### src/rtl/mem_access.sv
// Memory-access pipeline stage: runs req/ack data-memory transactions for loads and
// stores, aligns and extends load data, and registers the result bundle for writeback.
module mem_access #(
  parameter int ACK_TIMEOUT = 255
) (
  input  logic        i_clk,
  input  logic        i_rst,
  input  logic        i_valid,
  input  logic        i_mem_read,
  input  logic        i_mem_write,
  input  logic        i_mem_to_reg,
  input  logic        i_reg_write,
  input  logic [2:0]  i_funct3,
  input  logic [31:0] i_aluresult,
  input  logic [31:0] i_store_data,
  input  logic [4:0]  i_rd_addr,
  output logic        o_stall,
  output logic        o_dmem_req,
  output logic        o_dmem_we,
  output logic [31:0] o_dmem_addr,
  output logic [31:0] o_dmem_wdata,
  output logic [3:0]  o_dmem_be,
  input  logic [31:0] i_dmem_rdata,
  input  logic        i_dmem_ack,
  output logic        o_valid,
  output logic        o_mem_to_reg,
  output logic        o_reg_write,
  output logic [4:0]  o_rd_addr,
  output logic [31:0] o_aluresult,
  output logic [31:0] o_write_data,
  output logic [1:0]  o_exc
);

  localparam int CW = (ACK_TIMEOUT < 2) ? 1 : $clog2(ACK_TIMEOUT);
  localparam logic [CW-1:0] CNT_LAST = CW'(ACK_TIMEOUT - 1);

  typedef enum logic {IDLE = 1'b0, REQ = 1'b1} state_t;

  state_t        state, next_state;
  logic [CW-1:0] cnt;
  logic          mem_op, illegal, misaligned, fault, start, done, timeout;
  logic [31:0]   cap_addr;
  logic [2:0]    cap_funct3;
  logic [4:0]    cap_rd;
  logic          cap_mem_to_reg, cap_reg_write, cap_we;

  function automatic logic [3:0] store_be(input logic [2:0] funct3, input logic [1:0] lane);
    case (funct3)
      3'b000:  return 4'b0001 << lane;
      3'b001:  return 4'b0011 << lane;
      3'b010:  return 4'b1111;
      default: return 4'b0000;
    endcase
  endfunction

  function automatic logic [31:0] store_wdata(input logic [2:0] funct3, input logic [31:0] data);
    case (funct3)
      3'b000:  return {4{data[7:0]}};
      3'b001:  return {2{data[15:0]}};
      3'b010:  return data;
      default: return 32'h0000_0000;
    endcase
  endfunction

  function automatic logic [31:0] load_extend(input logic [2:0] funct3, input logic [1:0] lane,
                                              input logic [31:0] rdata);
    logic [7:0]  b;
    logic [15:0] h;
    b = rdata[{lane, 3'b000} +: 8];
    h = lane[1] ? rdata[31:16] : rdata[15:0];
    case (funct3)
      3'b000:  return {{24{b[7]}}, b};
      3'b001:  return {{16{h[15]}}, h};
      3'b010:  return rdata;
      3'b100:  return {24'h00_0000, b};
      3'b101:  return {16'h0000, h};
      default: return 32'h0000_0000;
    endcase
  endfunction

  // Width legality and alignment of the presented access.
  always_comb begin
    illegal    = 1'b0;
    misaligned = 1'b0;
    case (i_funct3)
      3'b000:  misaligned = 1'b0;
      3'b001:  misaligned = i_aluresult[0];
      3'b010:  misaligned = (i_aluresult[1:0] != 2'b00);
      3'b100:  illegal    = i_mem_write;
      3'b101:  begin
        illegal    = i_mem_write;
        misaligned = i_aluresult[0];
      end
      default: illegal = 1'b1;
    endcase
  end

  assign mem_op  = i_valid & (i_mem_read | i_mem_write);
  assign fault   = (state == IDLE) & mem_op & (illegal | misaligned);
  assign start   = (state == IDLE) & mem_op & ~(illegal | misaligned);
  assign done    = (state == REQ) & i_dmem_ack;
  assign timeout = (state == REQ) & ~i_dmem_ack & (cnt == CNT_LAST);

  // State register.
  always_ff @(posedge i_clk or posedge i_rst) begin
    if (i_rst) state <= IDLE;
    else       state <= next_state;
  end

  // Next-state logic.
  always_comb begin
    next_state = state;
    case (state)
      IDLE:    next_state = start ? REQ : IDLE;
      REQ:     next_state = (done || timeout) ? IDLE : REQ;
      default: next_state = IDLE;
    endcase
  end

  // Stall output; released on the terminating cycle (ack or timeout) so upstream advances once.
  always_comb begin
    o_stall = 1'b0;
    case (state)
      IDLE:    o_stall = start;
      REQ:     o_stall = ~(i_dmem_ack | timeout);
      default: o_stall = 1'b0;
    endcase
  end

  // Wait-cycle counter, cleared whenever not waiting in REQ.
  always_ff @(posedge i_clk or posedge i_rst) begin
    if (i_rst)                                     cnt <= '0;
    else if ((state == REQ) && !done && !timeout) cnt <= cnt + CW'(1);
    else                                           cnt <= '0;
  end

  // Bus request and captured instruction, held stable for the whole transaction.
  always_ff @(posedge i_clk or posedge i_rst) begin
    if (i_rst) begin
      o_dmem_req     <= 1'b0;
      o_dmem_we      <= 1'b0;
      o_dmem_addr    <= 32'h0000_0000;
      o_dmem_wdata   <= 32'h0000_0000;
      o_dmem_be      <= 4'b0000;
      cap_addr       <= 32'h0000_0000;
      cap_funct3     <= 3'b000;
      cap_rd         <= 5'd0;
      cap_mem_to_reg <= 1'b0;
      cap_reg_write  <= 1'b0;
      cap_we         <= 1'b0;
    end else if (start) begin
      o_dmem_req     <= 1'b1;
      o_dmem_we      <= i_mem_write;
      o_dmem_addr    <= {i_aluresult[31:2], 2'b00};
      o_dmem_wdata   <= i_mem_write ? store_wdata(i_funct3, i_store_data) : 32'h0000_0000;
      o_dmem_be      <= i_mem_write ? store_be(i_funct3, i_aluresult[1:0]) : 4'b0000;
      cap_addr       <= i_aluresult;
      cap_funct3     <= i_funct3;
      cap_rd         <= i_rd_addr;
      cap_mem_to_reg <= i_mem_to_reg;
      cap_reg_write  <= i_reg_write;
      cap_we         <= i_mem_write;
    end else if (done || timeout) begin
      o_dmem_req <= 1'b0;
      o_dmem_we  <= 1'b0;
    end
  end

  // Result bundle: one valid pulse per instruction; reg_write and exc are zero otherwise.
  always_ff @(posedge i_clk or posedge i_rst) begin
    if (i_rst) begin
      o_valid      <= 1'b0;
      o_mem_to_reg <= 1'b0;
      o_reg_write  <= 1'b0;
      o_rd_addr    <= 5'd0;
      o_aluresult  <= 32'h0000_0000;
      o_write_data <= 32'h0000_0000;
      o_exc        <= 2'b00;
    end else begin
      o_valid     <= 1'b0;
      o_reg_write <= 1'b0;
      o_exc       <= 2'b00;
      if (done || timeout) begin
        o_valid      <= 1'b1;
        o_mem_to_reg <= cap_mem_to_reg;
        o_reg_write  <= cap_reg_write & done;
        o_rd_addr    <= cap_rd;
        o_aluresult  <= cap_addr;
        o_write_data <= (done && !cap_we) ? load_extend(cap_funct3, cap_addr[1:0], i_dmem_rdata)
                                          : 32'h0000_0000;
        o_exc        <= done ? 2'b00 : 2'b10;
      end else if ((state == IDLE) && i_valid && !start) begin
        o_valid      <= 1'b1;
        o_mem_to_reg <= i_mem_to_reg;
        o_reg_write  <= i_reg_write & ~fault;
        o_rd_addr    <= i_rd_addr;
        o_aluresult  <= i_aluresult;
        o_write_data <= 32'h0000_0000;
        o_exc        <= fault ? (illegal ? 2'b11 : 2'b01) : 2'b00;
      end
    end
  end

endmodule

### config.mk
export PLATFORM = ihp-sg13g2
export DESIGN_NAME = mem_access
export DESIGN_NICKNAME = d
export VERILOG_FILES = /design/src/rtl/mem_access.sv
export SDC_FILE = /design/constraint.sdc
export NUM_CORES = 1
export LEC_CHECK = 0
export ABC_AREA = 1
export ABC_CLOCK_PERIOD_IN_PS = 11900
export BUFFER_PORTS_ARGS = -buffer_cell sg13g2_buf_2
export CORE_UTILIZATION = 35
export DETAILED_ROUTE_END_ITERATION = 10
export RECOVER_POWER = 50
export SYNTH_ARGS = -nofsm -noshare
export SYNTH_HDL_FRONTEND = slang
export SYNTH_SLANG_ARGS = --single-unit
### constraint.sdc
create_clock -name i_clk -period 11.9 [get_ports i_clk]
set_clock_uncertainty 0.05 [all_clocks]
set_input_delay 2.38 -clock i_clk [delete_from_list [all_inputs] [get_ports i_clk]]
set_output_delay 2.38 -clock i_clk [all_outputs]
set_load 0.05 [all_outputs]
==> flow_summary.ini, run 1 <==
[status]
status = finished with violations
violations = max-fanout violations

[floorplanning]
ios = 257
die_x_um = 242.0
die-area_um2 = 58550
start_util_pct = 35.59
coreArea_um2 = 42130
rows = 54
die_y_um = 242.0
nWellTaps = 0

[cells_and_area]
n_antenna_cell = 0
fin_nets = 1396
syn2layout_area_growth_pct = 23.53
final_core_util_pct = 43.96
layout-drive-gt1-share_pct = 14.70

[timing]
period_minus_slack_ps = 5915
max_slew_margin_pct = 79.51
max_freq_ghz = 0.1691
drv_fanout = 1
worst_pin_slew_ps = 513.7
hold_viol = 0
post-route-period-util_pct = 49.70
fin_hold_ws_ps = 234.5
rsz0062_at_grt = false
fin_setup_tns_ps = 0
slew_viol_final = 0
finalSetupViolCount = 0

[route]
vias_per_cell = 5.708
avgRoutedWirePerCell_um = 29.44
routed-wl-metal3_um = 18240
first_pass_iters = 4
route.metal4.wl_um = 739
drt-metal2-wl_um = 18870
initialDrtViolationCount = 421
drc = 0
wl_um = 37860
vias = 7341
drt.antenna.violating_nets = 0

[setup_path]
crit_top_cell = nand2_1
critPathMaxStageDelay_ps = 270
cp_cell_sequence = buf_1 -> nand2_1 -> nor2b_1 -> nand3_1 -> nand2_1 -> inv_1 -> nand2_2 -> nand2_1 -> buf_2
path_class = in2out
arrival_ps = 3480
worst-path-max-fanout = 8
slowest_stage = nand3_1
r2r-end = o_write_data[3]
cp.required_ps = 9470
start_kind = input port
critPathCaptureType = output pin
r2r_cells = 11
r2r_setup_slack_ps = 9890
timing.rr.start = state

[synthesis]
yosysMostFrequentCell = nand2_1
yosys.area.top_type_share_pct = 53.59
ys_warn_count = 1
yosys-top-cells-count = nand2_1, dfrbpq_1, nand3_1, buf_1, o21ai_1
synth_seq_area_share_pct = 53.59
synth-seq-cells = 164
synth_area_leader_cell = dfrbpq_1
synthTopCellsByArea = dfrbpq_1, nand2_1, nand3_1
ys_dominant_reg_cell = dfrbpq_1
synth_area_um2 = 14990
avgSynthCellArea_um2 = 15.52
ys_types = 25
syn_inst = 966

[cts]
cts_buffers = 49
cts.sinks = 164
cts_setup_buffers = 0
cts_tree = done
hold_buffers = 0
clk_pin_slew_ps = 30
cts-htree-levels = 5
cts_resized = 0
cts_buffer_depth = 3
root_buffer = buf_8
clock_latency_ps = 380

[pwr]
cellPowerDensity_nw_per_um2 = 135.2
irDropWorstVdd_mv = 5.131
finalPower_mw = 2.505
p_leak_nw = 1571

[min_path]
holdPathStages = 1
holdCritStartpoint = cnt[0]
holdCritPathClass = reg2reg
hold_end = cnt[0]

[global_route]
antenna_found_initial = 0
grt_pass1_wl_um = 56330
grt_util_all_layers_pct = 8.506
grt_overflow = 0
grt_pass1_vias = 7827
grt_max_degree = 17

[placed_design]
io_buffers = 254
globalplace.congestion = 0.5960
hpwl_um = 30780

[job]
drv_cap = 0
-- final cells by class --
type | count | area, um2
fillers | 2633 | 23610
flip-flops and latches | 164 | 8034
inverters | 41 | 226.8
tie cells | 2 | 14.52
clock buffers | 49 | 1504
repair buffers | 363 | 2870
clock inverters | 4 | 21.77
multi-input cells | 663 | 5848
-- per-stage QoR --
step	instance area, um2	setup slack (ps)	instances
after floorplan	15000	6167	967
after global placement	17220	6124	1233
after detailed placement	17220	6047	1233
after CTS	18750	6047	1286
after global routing	18520	5795	1286
final	18520	5985	1286
-- layout by cell type (no fill, tap or decap), types with 16 or more instances in the layout --
cell / n
nand3_1: 133
nand2_1: 328
a21oi_1: 26
buf_1: 233
mux2_1: 43
buf_16: 16
buf_2: 130
buf_8: 33
inv_1: 43
nor2_1: 19
dfrbpq_1: 164
o21ai_1: 51
a22oi_1: 22
-- critical path, delay by kind of cell --
kind	cells	cell delay, ps
buffers and inverters	3	350
and+or+nand+nor	6	750
-- routing by layer --
| metal | vias to the layer above | GRT usage [%] | part of all wire [%] |
|---|---|---|---|
| Metal5 | - | 0 | 0.029 |
| Metal3 | 108 | 14.69 | 48 |
| Metal2 | 3328 | 19.78 | 50 |
| Metal1 | 3901 | - | - |
| Metal4 | 4 | 0 | 2.0 |
-- worst max-delay path by stage --
stage / start / to / depth (start not counted)
4_1_cts: i_dmem_ack / o_stall / 9
2_1_floorplan: i_funct3[2] / o_stall / 9
6_report: i_dmem_ack / o_stall / 9
5_1_grt: i_dmem_ack / o_stall / 9
3_3_place_gp: i_dmem_ack / o_stall / 9
3_5_place_dp: i_dmem_ack / o_stall / 9
-- power breakdown --
group,total [mW],switching (mW),internal (mW)
registers,1.13,0.0886,1.04
clock network,0.588,0.187,0.400
logic,0.789,0.572,0.217
total,2.50,0.847,1.66
-- kinds of logic after synthesis --
family | synth area share [%]
DFF | 53.59
AOI/OAI and AO/OA | 6.433
muxes | 5.204
buffers and inverters | 7.334
other | 0.04841
and+or+nand+nor | 27.39
Power figures use the tool's default switching activity.
==> inputs of run 2 (changes only) <==
--- a/config.mk
+++ b/config.mk
@@ -6,7 +6,7 @@
 export NUM_CORES = 1
 export LEC_CHECK = 0
 export ABC_AREA = 1
-export ABC_CLOCK_PERIOD_IN_PS = 11900
+export ABC_CLOCK_PERIOD_IN_PS = 5100
 export BUFFER_PORTS_ARGS = -buffer_cell sg13g2_buf_2
 export CORE_UTILIZATION = 35
 export DETAILED_ROUTE_END_ITERATION = 10
==> constraint.sdc (replaced) <==
create_clock -name i_clk -period 5.1 [get_ports i_clk]
set_clock_uncertainty 0.05 [all_clocks]
set_input_delay 1.02 -clock i_clk [delete_from_list [all_inputs] [get_ports i_clk]]
set_output_delay 1.02 -clock i_clk [all_outputs]
set_load 0.05 [all_outputs]
==> flow_summary.ini, run 2 (synthesis gave the netlist of run 1 again) <==
[status]
status = finished with violations
violations = max-fanout violations

[placed_design]
globalplace.congestion = 0.5957
hpwl_um = 30910
io_buffers = 254

[cells_and_area]
layout-drive-gt1-share_pct = 14.09
n_antenna_cell = 0
fin_nets = 1395
mostFrequentLayoutCells = nand2_1, buf_1, dfrbpq_1, nand3_1, buf_2
final_common_cell = nand2_1
syn2layout_area_growth_pct = 23.36

[floorplanning]
die_x_um = 242.0
die_y_um = 242.0
die-area_um2 = 58550
nWellTaps = 0
rows = 54
ios = 257
coreArea_um2 = 42130
start_util_pct = 35.59

[cts]
cts-htree-levels = 5
cts_buffers = 49
cts.sinks = 164
clock_latency_ps = 370
cts_buffer_depth = 3
root_buffer = buf_8
cts_setup_buffers = 0
cts_tree = done
hold_buffers = 0
cts_resized = 0
clk_pin_slew_ps = 20

[global_route]
grt_pass1_wl_um = 56900
grt-busiest-layer = Metal2
grt_util_all_layers_pct = 8.526
grt_use_metal2_pct = 19.22
grt_overflow = 0
grt_max_degree = 17
grt_pass1_vias = 8115
antenna_found_initial = 0
grt_use_metal3_pct = 15.09
grtUsagemetal4_pct = 0.1420

[timing]
hold_viol = 0
max_freq_ghz = 0.3225
post-route-period-util_pct = 60.80
drv_fanout = 1
finalSetupViolCount = 0
max_slew_margin_pct = 84.06
rsz0062_at_grt = false
period_minus_slack_ps = 3101
slew_viol_final = 0
worst_pin_slew_ps = 399.7
fin_setup_tns_ps = 0

[pwr]
seqPwrFrac_pct = 45.1
clock_power_share_pct = 23.3
irDropWorstVdd_mv = 6.752
switching_share_pct = 33.91
p_leak_nw = 1576
cellPowerDensity_nw_per_um2 = 316.0
finalPower_mw = 5.845
combPwrFrac_pct = 31.6
power.switching_mw = 1.982
internal_power_mw = 3.861

[setup_path]
r2r_setup_slack_ps = 2850
worst-path-max-fanout = 7
path_class = in2out
crit_top_cell = nand2_1
critPathCaptureType = output pin
cp_cell_sequence = buf_1 -> nand2_1 -> nor2b_1 -> nand3_1 -> nand2_1 -> inv_1 -> nand2_1 -> nand2_1 -> buf_2
start_kind = input port
arrival_ps = 2030
cp.required_ps = 4030
slowest_stage = nand3_1
critPathMaxStageDelay_ps = 220

[route]
vias = 7464
avgRoutedWirePerCell_um = 29.47
first_pass_iters = 4
drt.antenna.violating_nets = 0
drc = 0
wl_um = 37870
vias_per_cell = 5.809
initialDrtViolationCount = 475

[min_path]
holdCritPathClass = reg2reg

[job]
drv_cap = 0
[run 2: worst paths after layout]
path | from | end | cells after the start
max in group asynchronous | i_rst | o_aluresult[6] | 7
max reg2reg | state | o_write_data[5] | 13
max | i_dmem_ack | o_stall | 9
min in group asynchronous | i_rst | o_dmem_wdata[18] | 2
min reg2reg | o_dmem_wdata[29] | o_dmem_wdata[29] | 2
min | o_dmem_wdata[29] | o_dmem_wdata[29] | 2
[run 2: per-stage QoR]
stage	std cells	utilization, %	hold WS (ps)	setup slack [ps]	cell area (um2)
floorplan	967	-	205.3	1032	15000
global placement	1232	40.86	230.9	2084	17220
detailed placement	1232	40.86	235.4	1974	17220
CTS	1285	44.48	240.2	2043	18740
global route	1285	43.90	251.2	1866	18490
finish	1285	43.90	236.0	1999	18490
[run 2: layout make-up]
class / instances / area [um2]
fillers: 2646 / 23640
flip-flops and latches: 164 / 8034
multi-input cells: 663 / 5841
repair buffers: 362 / 2852
clock buffers: 49 / 1504
inverters: 41 / 226.8
clock inverters: 4 / 21.77
tie cells: 2 / 14.52
[run 2: metal layers]
metal,vias up,routed length (um)
Metal4,0,736
Metal1,3900,-
Metal2,3461,18390
Metal3,103,18740
Metal5,-,0
[run 2: power groups by stage]
stage	Combinational, mW	Sequential (mW)	Clock, mW
floorplan	0.926	3.09	0
global placement	1.93	2.66	0
detailed placement	1.94	2.65	0
CTS	1.95	2.64	1.38
global route	2.00	2.68	1.44
finish	1.85	2.63	1.36
[run 2: critical path, delay by kind of cell]
family	cells	cell delay, ps
buf+inv	3	300
simple gates	6	700
==> inputs of run 3 (changes only) <==
--- a/config.mk
+++ b/config.mk
@@ -6,7 +6,7 @@
 export NUM_CORES = 1
 export LEC_CHECK = 0
 export ABC_AREA = 1
-export ABC_CLOCK_PERIOD_IN_PS = 5100
+export ABC_CLOCK_PERIOD_IN_PS = 2800
 export BUFFER_PORTS_ARGS = -buffer_cell sg13g2_buf_2
 export CORE_UTILIZATION = 35
 export DETAILED_ROUTE_END_ITERATION = 10
==> constraint.sdc (replaced) <==
create_clock -name i_clk -period 2.8 [get_ports i_clk]
set_clock_uncertainty 0.05 [all_clocks]
set_input_delay 0.56 -clock i_clk [delete_from_list [all_inputs] [get_ports i_clk]]
set_output_delay 0.56 -clock i_clk [all_outputs]
set_load 0.05 [all_outputs]
==> flow_summary.ini, run 3 (synthesis gave the netlist of run 1 again) <==
[status]
status = finished with violations
violations = max-fanout violations

[placed_design]
io_buffers = 254
post_dp_cell_area_um2 = 17260
globalplace.congestion = 0.5868
dp_slack_ps = 623.0
hpwl_um = 30630

[route]
wl_um = 37890
vias = 7464
first_pass_iters = 4
drt.antenna.violating_nets = 0
initialDrtViolationCount = 387
avgRoutedWirePerCell_um = 29.39
vias_per_cell = 5.791
drc = 0

[setup_path]
slowest_stage = nand3_1
start_kind = input port
worst-path-max-fanout = 5
arrival_ps = 1520
critPathCaptureType = output pin
cp_num_buf_inv = 2
cp.required_ps = 2190
path_class = in2out
crit_top_cell = nand2_1
critPathMaxStageDelay_ps = 240
critPathTopFamily = simple AND/OR/NAND/NOR gates
cp_cell_sequence = buf_1 -> nor2_1 -> nand2_1 -> nand2_1 -> nand2_1 -> nand3_1 -> nand2_1 -> buf_2
r2r_setup_slack_ps = 1090

[cells_and_area]
final_common_cell = nand2_1
n_antenna_cell = 0
ff_latch_area_um2 = 8034
nFillCells = 2619
multi_input_area_um2 = 5844
mostFrequentLayoutCells = nand2_1, buf_2, buf_1, dfrbpq_1, nand3_1
layout-drive-gt1-share_pct = 19.08
final_core_util_pct = 44.25
design_area_um2 = 18640
syn2layout_area_growth_pct = 24.35
fin_nets = 1399

[cts]
clock_latency_ps = 370
hold_buffers = 0
cts_setup_buffers = 0
cts_buffer_depth = 3
cts_buffers = 49
cts-htree-levels = 5
cts.sinks = 164
clk_pin_slew_ps = 30
cts_resized = 0
cts_tree = done
root_buffer = buf_8

[timing]
fin_hold_ws_ps = 233.4
worst_pin_slew_ps = 401.6
drv_fanout = 1
max_slew_margin_pct = 83.98
post-route-period-util_pct = 76.03
fin_setup_tns_ps = 0
period_minus_slack_ps = 2129
hold_viol = 0
rsz0062_at_grt = false
finalSetupViolCount = 0
max_freq_ghz = 0.4698
fin_ws_ps = 671.3
slew_viol_final = 0

[global_route]
grt_util_all_layers_pct = 8.549
grt_pass1_wl_um = 57260
antenna_found_initial = 0
grt_overflow = 0
grt_pass1_vias = 7940
grt_use_metal3_pct = 14.62
grt_use_metal2_pct = 20.05
grt_max_degree = 17
grtUsagemetal4_pct = 0
grt-busiest-layer = Metal2

[pwr]
clock_power_share_pct = 23.2
cellPowerDensity_nw_per_um2 = 574.9
p_leak_nw = 1570
internal_power_mw = 7.125
irDropWorstVdd_mv = 27.04
combPwrFrac_pct = 32.2
switching_share_pct = 33.51
seqPwrFrac_pct = 44.6
power.switching_mw = 3.591

[min_path]
holdCritPathClass = reg2reg

[floorplanning]
nWellTaps = 0
start_util_pct = 35.59
die-area_um2 = 58550
rows = 54
ios = 257
coreArea_um2 = 42130
die_x_um = 242.0
die_y_um = 242.0

[job]
drv_cap = 0
## run 3: changes by cell type in the layout (fill, tap and decap cells not counted)
cell | previous run | this run
buf_2 | 124 | 188
buf_1 | 238 | 178
nand2_2 | 3 | 4
nand2_1 | 330 | 329
## run 3: final timing paths
check | from | end | cells past startpoint
worst min-delay path | o_dmem_wdata[16] | o_dmem_wdata[16] | 2
max in group asynchronous | i_rst | o_aluresult[20] | 5
worst max-delay path | i_funct3[0] | o_stall | 8
worst max register to register | state | cap_addr[9] | 7
min in group asynchronous | i_rst | o_dmem_wdata[8] | 2
worst min register to register | o_dmem_wdata[16] | o_dmem_wdata[16] | 2
## run 3: stage by stage
stage / cells / power [mW]
2_1_floorplan: 967 / 7.304
3_3_place_gp: 1236 / 8.334
3_5_place_dp: 1236 / 8.351
4_1_cts: 1289 / 10.87
5_1_grt: 1289 / 11.23
6_report: 1289 / 10.72
## run 3: metal layers
metal   wire length [um]  part of all wire, %
Metal2             19280                   51
Metal3             17970                   47
Metal4               632                  1.7
Metal5                 0                    0
## run 3: worst min-delay path: stages, from the launching register on
cell,delay [ps]
dfrbpq_1,170
nand2_1,40
o21ai_1,40
## run 3: area by class of cell
class                           instances  share of cell area (%)
Clock buffer                           49                   8.068
Multi-Input combinational cell        663                   31.35
Clock inverter                          4                  0.1168
Inverter                               41                   1.217
Timing Repair Buffer                  366                   16.08
Tie cell                                2                 0.07786
Sequential cell                       164                   43.09
## run 3: power by group through the flow
stage	clock (mW)	sequential (mW)	combinational [mW]
final	2.48	4.78	3.45
after global routing	2.63	4.86	3.73
after CTS	2.52	4.80	3.55
after detailed placement	0	4.82	3.53
after global placement	0	4.81	3.53
after floorplan	0	5.62	1.69
